### src/rtl/dw_mem_sequencer_if.sv
// Data-memory port bundle between the MEM-stage sequencer and the memory.
interface dw_mem_sequencer_if;
    logic        mem_req;
    logic        mem_we;
    logic        mem_byte;
    logic [31:0] mem_addr;
    logic [31:0] mem_wdata;
    logic        mem_ready;
    logic [31:0] mem_rdata;

    modport master (
        output mem_req, mem_we, mem_byte, mem_addr, mem_wdata,
        input  mem_ready, mem_rdata
    );

    modport slave (
        input  mem_req, mem_we, mem_byte, mem_addr, mem_wdata,
        output mem_ready, mem_rdata
    );
endinterface

### src/rtl/dw_mem_sequencer.sv
// MEM-stage sequencer for the single 32-bit data-memory port. Splits
// double-word accesses into two word beats, waits on variable-latency
// memory, stalls the upstream pipeline, and flags misalign/timeout errors.
module dw_mem_sequencer #(
    parameter logic [1:0]  LOAD_WBSRC = 2'b01,
    parameter int unsigned TIMEOUT    = 255
) (
    input  logic        clk,
    input  logic        rst,
    input  logic        ex_flush,
    input  logic        ex_byte,
    input  logic        ex_mwrite,
    input  logic        ex_dw,
    input  logic [1:0]  ex_wbsrc,
    input  logic [31:0] ex_addr,
    input  logic [31:0] ex_wdata_lo,
    input  logic [31:0] ex_wdata_hi,
    dw_mem_sequencer_if.master mem,
    output logic [31:0] rd_lo,
    output logic [31:0] rd_hi,
    output logic        stall,
    output logic        misalign_err,
    output logic        bus_err
);

    localparam logic [7:0] TIMEOUT_C = 8'(TIMEOUT);

    typedef enum logic [1:0] {
        IDLE,
        B0_WAIT,
        B1
    } state_t;

    state_t      state_q, state_d;
    logic [31:0] lo_q, lo_d;
    logic [7:0]  wait_cnt_q, wait_cnt_d;

    logic acc;
    logic mis;
    logic req_raw;
    logic beat_done;
    logic last;
    logic timeout;
    logic flush_done;

    // Decode the pending access and the per-cycle handshake conditions.
    always_comb begin
        acc        = ~ex_flush & (ex_mwrite | (ex_wbsrc == LOAD_WBSRC));
        mis        = ex_dw ? (ex_addr[2:0] != 3'b000)
                           : (~ex_byte & (ex_addr[1:0] != 2'b00));
        // Any non-IDLE state has a beat outstanding.
        req_raw    = (state_q == IDLE) ? (acc & ~mis) : 1'b1;
        beat_done  = req_raw & mem.mem_ready;
        last       = (state_q == B1) | (~ex_dw & (state_q != B1));
        timeout    = (wait_cnt_q == TIMEOUT_C) & ~mem.mem_ready;
        // A flush arriving as beat 0 completes abandons beat 1.
        flush_done = (state_q == B0_WAIT) & beat_done & ex_flush;
    end

    assign mem.mem_req   = ~rst & req_raw;
    assign mem.mem_we    = ex_mwrite;
    assign mem.mem_byte  = ex_byte & ~ex_dw;
    assign mem.mem_addr  = (state_q == B1) ? {ex_addr[31:3], 3'b100} : ex_addr;
    assign mem.mem_wdata = (state_q == B1) ? ex_wdata_hi : ex_wdata_lo;

    assign stall        = ~rst & req_raw & ~(beat_done & (last | flush_done)) & ~timeout;
    assign misalign_err = ~rst & (state_q == IDLE) & acc & mis;
    assign bus_err      = ~rst & req_raw & timeout;

    assign rd_lo = ex_dw ? lo_q : mem.mem_rdata;
    assign rd_hi = mem.mem_rdata;

    // Next-state, beat-0 capture and wait-counter update.
    always_comb begin
        state_d    = state_q;
        lo_d       = lo_q;
        wait_cnt_d = wait_cnt_q;
        if (req_raw) begin
            if (timeout) begin
                state_d    = IDLE;
                wait_cnt_d = '0;
            end else if (mem.mem_ready) begin
                wait_cnt_d = '0;
                if ((state_q == B1) || flush_done || ~ex_dw) begin
                    state_d = IDLE;
                end else begin
                    state_d = B1;
                    lo_d    = mem.mem_rdata;
                end
            end else begin
                wait_cnt_d = wait_cnt_q + 8'd1;
                if (state_q == IDLE) begin
                    state_d = B0_WAIT;
                end
            end
        end
    end

    // Sequencer registers with synchronous reset.
    always_ff @(posedge clk) begin
        if (rst) begin
            state_q    <= IDLE;
            lo_q       <= '0;
            wait_cnt_q <= '0;
        end else begin
            state_q    <= state_d;
            lo_q       <= lo_d;
            wait_cnt_q <= wait_cnt_d;
        end
    end

endmodule

### src/flat_wrapper.sv
// flat-port wrapper written by rule: the top's interface ports become plain ports
module dw_mem_sequencer_flat 
#(
    parameter logic [1:0]  LOAD_WBSRC = 2'b01,
    parameter int unsigned TIMEOUT    = 255
)
  (clk, rst, ex_flush, ex_byte, ex_mwrite, ex_dw, ex_wbsrc, ex_addr, ex_wdata_lo, ex_wdata_hi, rd_lo, rd_hi, stall, misalign_err, bus_err, mem_mem_req, mem_mem_we, mem_mem_byte, mem_mem_addr, mem_mem_wdata, mem_mem_ready, mem_mem_rdata);
  dw_mem_sequencer_if mem_i ();
  input  logic clk;
  input  logic rst;
  input  logic ex_flush;
  input  logic ex_byte;
  input  logic ex_mwrite;
  input  logic ex_dw;
  input  logic [1:0] ex_wbsrc;
  input  logic [31:0] ex_addr;
  input  logic [31:0] ex_wdata_lo;
  input  logic [31:0] ex_wdata_hi;
  output logic [31:0] rd_lo;
  output logic [31:0] rd_hi;
  output logic stall;
  output logic misalign_err;
  output logic bus_err;
  output wire logic [$bits(mem_i.mem_req)-1:0] mem_mem_req;
  output wire logic [$bits(mem_i.mem_we)-1:0] mem_mem_we;
  output wire logic [$bits(mem_i.mem_byte)-1:0] mem_mem_byte;
  output wire logic [$bits(mem_i.mem_addr)-1:0] mem_mem_addr;
  output wire logic [$bits(mem_i.mem_wdata)-1:0] mem_mem_wdata;
  input wire logic [$bits(mem_i.mem_ready)-1:0] mem_mem_ready;
  input wire logic [$bits(mem_i.mem_rdata)-1:0] mem_mem_rdata;
  assign mem_mem_req = mem_i.mem_req;
  assign mem_mem_we = mem_i.mem_we;
  assign mem_mem_byte = mem_i.mem_byte;
  assign mem_mem_addr = mem_i.mem_addr;
  assign mem_mem_wdata = mem_i.mem_wdata;
  assign mem_i.mem_ready = mem_mem_ready;
  assign mem_i.mem_rdata = mem_mem_rdata;
  dw_mem_sequencer #(.LOAD_WBSRC(LOAD_WBSRC), .TIMEOUT(TIMEOUT)) u_core (.clk(clk), .rst(rst), .ex_flush(ex_flush), .ex_byte(ex_byte), .ex_mwrite(ex_mwrite), .ex_dw(ex_dw), .ex_wbsrc(ex_wbsrc), .ex_addr(ex_addr), .ex_wdata_lo(ex_wdata_lo), .ex_wdata_hi(ex_wdata_hi), .mem(mem_i), .rd_lo(rd_lo), .rd_hi(rd_hi), .stall(stall), .misalign_err(misalign_err), .bus_err(bus_err));
endmodule
### config.mk
export PLATFORM = asap7
export DESIGN_NAME = dw_mem_sequencer_flat
export DESIGN_NICKNAME = d
export VERILOG_FILES = /design/src/rtl/dw_mem_sequencer_if.sv /design/src/rtl/dw_mem_sequencer.sv /design/src/flat_wrapper.sv
export SDC_FILE = /design/constraint.sdc
export NUM_CORES = 1
export LEC_CHECK = 0
export BUFFER_PORTS_ARGS = -buffer_cell BUFx2_ASAP7_75t_R
export CORE_ASPECT_RATIO = 1.25
export CORE_MARGIN = 0.5
export CORE_UTILIZATION = 43
export CORNER = BC
export CTS_CLUSTER_SIZE = 30
export DETAILED_ROUTE_END_ITERATION = 8
export MAX_ROUTING_LAYER = M5
export PLACE_DENSITY = 0.87
export SLEW_MARGIN = 0
export SYNTH_ARGS = -nofsm -noshare
export SYNTH_HDL_FRONTEND = slang
export SYNTH_SLANG_ARGS = --single-unit
### constraint.sdc
# times in ps, capacitances in fF
create_clock -name clk -period 215 [get_ports clk]
set_input_delay 43 -clock clk [delete_from_list [all_inputs] [get_ports clk]]
set_output_delay 43 -clock clk [all_outputs]
set_load 3 [all_outputs]
==> impl_metrics.yaml, run 1 <==
placement:
  hpwl_um: 878
  io_buffers: 212
  gp_congestion: 0.692
  place_area_um2: 57.6
drt:
  totalWireLength_um: 1190
  vias: 4386
  wl_m3_um: 561
  wl_m4_um: 161
  final_antenna_net_count: 0
  drcViolationCount: 0
  wire_per_inst_um: 1.77
  drt_iter0_drc: 99
  routed_via_density: 6.55
  drt-m2-wl_um: 418
  firstDrtPassIters: 4
global_routing:
  grt_pass1_vias: 4304
  grt_usage_pct: 14.8
  grt_max_degree: 34
  grt_overflow_total: 0
  grt_pass1_wl_um: 1850
worst_setup_path:
  slowest_stage: "DFFHQNx1"
  startpoint_type: "register"
  arrival_ps: 190
  rrSetupSlack_ps: 8
  crit_required_ps: 172
  reg2reg_from: "u_core.state_q[0]$_SDFFE_PP0P_"
  endpoint_kind: "primary output"
  path_cells: "BUFx3, NAND2x2, AO31x2, AND2x4, AND3x1, BUFx3"
  path_class: "register to primary output"
  r2r-end: "u_core.lo_q[5]$_SDFFE_PP0P_"
  critPathMaxStageDelay_ps: 46
  timing.critical_path.mode_cell: "BUFx3"
  rr_worst_depth: 6
  path_max_fanout: 2
die:
  std_cell_rows: 42
  io_pins: 271
  die_w_um: 10.1
  core-area_um2: 103
  start_util_pct: 43.7
  dieArea_um2: 126
  dieHeight_um: 12.4
final_layout:
  post-route-util_pct: 60.1
  nNetsFinal: 722
  n_antenna_cell: 0
  final_common_cell: "BUFx2"
  mostFrequentLayoutCells: "175 x BUFx2, 66 x AO21x1, 59 x BUFx3"
  syn2layout_area_growth_pct: 37.7
  drive_gt1_share_pct: 59.4
  finalInstanceArea_um2: 61.8
logic_synthesis:
  syn-cell-area_um2: 44.9
  yosysWarningCount: 1
  synth-seq-cells: 42
  synthCells: 421
  ys_types: 30
  synth-seq-area-share_pct: 27.3
  synth_fp_nets: 558
  avgSynthCellArea_um2: 0.107
sta:
  timing.final.crit_period_ps: 233
  worstMarginPinSlew_ps: 62.2
  timing.hold.ws_ps: 11.3
  final_max_slew_viol_count: 0
  fmax_mhz: 4300
  rsz0062_at_grt: "yes"
  report.final.setup_viol: 38
  skew_ps: 2.88
  hold_viol: 0
  setup_ws_ps: -17.8
  fin_crit_sh_pct: 108
  slew_headroom_pct: 80.6
pwr:
  p_seq_share_pct: 37.4
  p_sw_uw: 253
  intPower_uw: 589
  p_clk_share_pct: 27.0
  power_switching_share_pct: 30.0
  combPwrFrac_pct: 35.6
  p_per_area_nw_per_um2: 13600
  leakagePower_uw: 0.0425
  ir_worst_vdd_v: 0.00567
clocking:
  path_clk_slew_ps: 20
  cts_tree: "done"
  htreeDepth: 2
  clock_sinks: 42
  clk_latency_ps: 43
  numCtsBuffers: 5
  clock-root-buffer: "BUFx4"
  cts_max_path_buffers: 2
  hold_buffers: 0
min_path:
  min_delay_path_depth: 2
  hold_path.startpoint: "rst"
  min_to: "u_core.wait_cnt_q[7]$_SDFFE_PP0P_"
  hold_path.class: "input pin to register"
outcome:
  violations: "setup timing"
  status: "complete, but fails checks"
flow_run:
  drv_cap: 0
[cells by family (layout without fill, tap and decap cells)]
group / count (synthesis) / count (layout) / synth area share [%]
compound gates: 117 / 117 / 27.2
xor+xnor: 1 / 1 / 0.357
buf+inv: 135 / 300 / 20.3
flops: 42 / 42 / 27.3
simple gates: 126 / 126 / 24.9
[cells in the mapped netlist]
library cell / n / area (um2)
AND2x2: 38 / 3.32
AND3x1: 37 / 3.24
AND5x1: 1 / 0.117
AO21x1: 66 / 5.77
AO22x1: 1 / 0.131
AO31x2: 2 / 0.467
AOI211x1: 1 / 0.175
AOI21x1: 1 / 0.117
AOI221x1: 1 / 0.204
AOI22x1: 1 / 0.146
BUFx2: 84 / 6.12
BUFx3: 2 / 0.175
BUFx4f: 1 / 0.117
BUFx6f: 5 / 0.729
DFFHQNx1: 42 / 12.2
INVx1: 40 / 1.75
INVx2: 1 / 0.0583
INVx3: 2 / 0.146
NAND2x1: 4 / 0.350
NOR2x1: 3 / 0.262
NOR2x2: 1 / 0.146
OA211x2: 35 / 4.08
OA21x2: 2 / 0.204
OA31x2: 1 / 0.219
OAI21x1: 6 / 0.700
OR2x2: 4 / 0.350
OR3x1: 34 / 2.97
OR4x1: 3 / 0.306
OR5x1: 1 / 0.117
XNOR2x2: 1 / 0.160
[per-layer routing]
| metal | track usage (%) | up-vias | share of wire [%] |
|---|---|---|---|
| M4 | 5.12 | 107 | 14 |
| M5 | 3.14 | 0 | 3.9 |
| M3 | 23.4 | 371 | 47 |
| M2 | 23.7 | 2210 | 35 |
| M7 | - | - | 0 |
| M1 | - | 1698 | - |
| M6 | - | 0 | 0 |
[worst max path at each step]
stage,endpoint,cells past startpoint,startpoint,slack [ps]
after floorplan,stall,6,u_core.state_q[1]$_SDFFE_PP0P_,18
after global placement,bus_err,7,ex_dw,11
after detailed placement,bus_err,7,ex_dw,10
after CTS,bus_err,6,u_core.state_q[1]$_SDFFE_PP0P_,-16
after global routing,bus_err,6,u_core.state_q[1]$_SDFFE_PP0P_,-22
final,bus_err,6,u_core.state_q[1]$_SDFFE_PP0P_,-18
[layout make-up]
cell class / count / area [um2]
clock buffer: 7 / 1.02
inverter: 43 / 1.95
timing repair buffer: 249 / 20.2
tap: 84 / 2.45
fill: 548 / 41.0
multi-input combinational: 244 / 23.9
clock inverter: 1 / 0.0729
sequential: 42 / 12.3
[state kept, by name (all words and copies together), names as in the netlist]
name and cells:
u_core.lo_q 32, u_core.state_q 2, u_core.wait_cnt_q 8
[power by group through the flow]
stage / Clock (uW) / Sequential [uW] / Combinational [uW]
CTS: 229 / 315 / 298
global route: 238 / 315 / 311
floorplan: 0 / 327 / 197
finish: 227 / 315 / 300
detailed placement: 0 / 327 / 278
global placement: 0 / 326 / 276
[worst max-delay path, delay by kind of cell (launching register included)]
| kind | cells | cell delay, ps |
|---|---|---|
| buf+inv | 2 | 35 |
| simple gates | 3 | 43 |
| flops | 1 | 46 |
| compound gates | 1 | 21 |
[per-stage QoR]
step	setup TNS [ps]	power [uW]	instances	worst slack (ps)
2_1_floorplan	0	524	421	18.4
3_3_place_gp	0	603	644	11.3
3_5_place_dp	0	605	644	10.5
4_1_cts	-467	843	666	-15.8
5_1_grt	-693	864	670	-22.1
6_report	-521	842	670	-17.8
[repair_timing]
action                                  in CTS  in global routing
cloned                                       4                  0
resized for setup                           63                  1
endpoints found under the setup margin      37                 39
setup buffers                               10                  4
hold endpoints to repair                     0                  0
pin swaps                                   37                  6
No activity file was read; power rests on OpenSTA's default activity.
==> run 2, diff against run 1 <==
- ABC_AREA: default -> 1
- CORE_UTILIZATION: 43 -> 45
- PLACE_DENSITY: 0.87 -> 0.86
==> run 2 against run 1 <==
Against the previous run: first-iteration DRC count up 35%; synthesized cell count increased by 16%; combinational power rose by 10%; routed wire length grew 0.93%; total power decreased by 3.7%; global-route usage decreased by 1.3 points; core utilization fell by 2.3 points; highest routed layer unchanged; worst hold slack improved by 7.2 ps; clock power fell by 25%; clock-buffer cell count is the same; the run still ends with setup timing unresolved; sequential cell count did not move.
==> impl_metrics.yaml, run 2 <==
outcome:
  status: "complete, but fails checks"
  violations: "setup timing"
worst_setup_path:
  path_max_fanout: 35
  endpoint_kind: "primary output"
  path_cells: "INVx2, NAND2x2, BUFx10, AO21x1, BUFx2"
  startpoint_type: "register"
  path_class: "register to primary output"
  arrival_ps: 184
  slowest_stage: "DFFHQNx1"
  critPathLaunch: "u_core.state_q[1]$_SDFFE_PP0P_"
  crit_required_ps: 172
  reg2reg_from: "u_core.state_q[1]$_SDFFE_PP0P_"
  critPathMaxStageDelay_ps: 45
logic_synthesis:
  synthCells: 490
  syn-cell-area_um2: 53.8
  synth.area.top_cells: "DFFHQNx1 23%, BUFx2 11%, AO21x1 11%, NAND3x1 10%, AOI21x1 8.2%"
  yosysWarningCount: 1
  synth-seq-cells: 42
  synth.largest_area_cell: "DFFHQNx1"
  synth_top_area_share_pct: 22.7
  synth-seq-area-share_pct: 22.7
  ys_types: 22
  synthFlopType: "DFFHQNx1"
  async_reset_ff_share_pct: 0
  synthMostInstantiatedCell: "BUFx2"
  synth_fp_nets: 627
  avgSynthCellArea_um2: 0.110
  synth_commonest_cells: "82 x BUFx2, 67 x AO21x1, 51 x INVx1, 42 x DFFHQNx1, 42 x NOR2x1"
sta:
  hold_viol: 0
  report.final.setup_viol: 37
  skew_ps: 1.93
  timing.hold.ws_ps: 18.5
  fin_crit_sh_pct: 106
  worstMarginPinSlew_ps: 126
  final_max_slew_viol_count: 0
  slew_headroom_pct: 60.6
  timing.final.crit_period_ps: 227
  rsz0062_at_grt: "yes"
  setup_ws_ps: -12.0
  fmax_mhz: 4410
drt:
  routed_via_density: 6.18
  firstDrtPassIters: 4
  drt-m2-wl_um: 410
  vias: 4515
  totalWireLength_um: 1200
  final_antenna_net_count: 0
  wl_m4_um: 143
  wire_per_inst_um: 1.64
  wl_m3_um: 588
  drt_iter0_drc: 134
  drcViolationCount: 0
flow_run:
  drv_cap: 0
final_layout:
  top_register: "u_core.lo_q"
  largest_reg_flops: 32
  syn2layout_area_growth_pct: 26.9
  mostFrequentLayoutCells: "211 x BUFx2, 67 x AO21x1, 50 x INVx1"
  final_common_cell: "BUFx2"
  nFillCells: 633
  n_antenna_cell: 0
  nNetsFinal: 776
  drive_gt1_share_pct: 41.9
  finalInstanceArea_um2: 68.3
  top_regs: "u_core.lo_q x32, u_core.wait_cnt_q x8, u_core.state_q x2"
placement:
  gp_congestion: 0.657
  io_buffers: 212
  hpwl_um: 978
  place_area_um2: 66.3
pwr:
  ir_worst_vdd_v: 0.00428
  leakagePower_uw: 0.0420
  p_per_area_nw_per_um2: 11900
  total_power_uw: 811
min_path:
  hold_path.class: "input pin to register"
  hold_path.startpoint: "mem_mem_rdata[24]"
die:
  io_pins: 271
  core-area_um2: 118
  dieHeight_um: 13.2
  die_w_um: 10.8
  dieArea_um2: 143
  std_cell_rows: 45
  start_util_pct: 45.6
clocking:
  clk_latency_ps: 42
  cts_max_path_buffers: 2
  cts_tree: "done"
  path_clk_slew_ps: 19
  htreeDepth: 2
  clock-root-buffer: "BUFx4"
  clock_sinks: 42
  numCtsBuffers: 5
global_routing:
  grt_max_degree: 36
  grt_usage_pct: 13.6
  grt_overflow_total: 0
  grt_pass1_vias: 4611
  grt_pass1_wl_um: 1960
run 2: area by class of cell:
cell class	instances	area, um2	area share [%]
multi-input combinational	295	31.1	45.5
timing repair buffer	239	19.1	27.9
sequential	42	12.3	17.9
tap	90	2.62	3.84
clock inverter	1	0.0729	0.107
clock buffer	7	0.656	0.960
inverter	56	2.58	3.78
run 2: cell families (layout without fill, tap and decap cells):
family | count (synthesis) | count (layout) | synth area share, %
AND/OR/NAND/NOR | 151 | 151 | 29.9
buffers and inverters | 153 | 303 | 19.8
AO/OA/AOI/OAI | 144 | 144 | 27.6
flip-flops | 42 | 42 | 22.7
run 2: critical path, delay by kind of cell, from the launching register on:
family / cells / cell delay, ps
buffers and inverters: 3 / 55
DFF: 1 / 45
and+or+nand+nor: 1 / 15
AOI/OAI and AO/OA: 1 / 20
run 2: per-layer routing:
metal  track usage (%)  vias to the layer above  part of all wire (%)
M6                   -                        0                     0
M7                   -                        -                     0
M4                3.79                      124                    12
M1                   -                     1838                     -
M2                21.8                     2233                    34
M3                21.6                      320                    49
M5                3.48                        0                   4.7
run 2: path summary, 6_finish.rpt:
path / end / slack [ps] / cells past startpoint
worst min register to register: u_core.wait_cnt_q[7]$_SDFFE_PP0P_ / 36 / 1
worst max register to register: u_core.lo_q[13]$_SDFFE_PP0P_ / 10 / 8
worst max-delay path: mem_mem_wdata[1] / -12 / 5
worst min-delay path: u_core.lo_q[24]$_SDFFE_PP0P_ / 18 / 3
run 2: report_power, final:
part	switching, uW	internal [uW]	total, uW
logic	187	144	331
clock network	99.8	70.3	170
registers	5.65	305	310
total	292	519	811
run 2: stage by stage:
step                      setup TNS [ps]  instances  util, %  setup slack, ps
after floorplan                        0        490        -             12.7
after global placement                 0        715     56.1             12.5
after detailed placement               0        715     56.1             10.8
after CTS                           -255        729     57.7            -13.5
after global routing                -554        730     57.9            -20.5
final                               -288        730     57.9            -12.0
run 2: timing repair:
action / CTS / global route
endpoints found under the setup margin: 38 / 37
hold buffers: 0 / 0
pin swaps: 3 / 1
setup buffers: 6 / 1
gates resized for setup: 17 / 3
endpoints found under the hold margin: 0 / 0
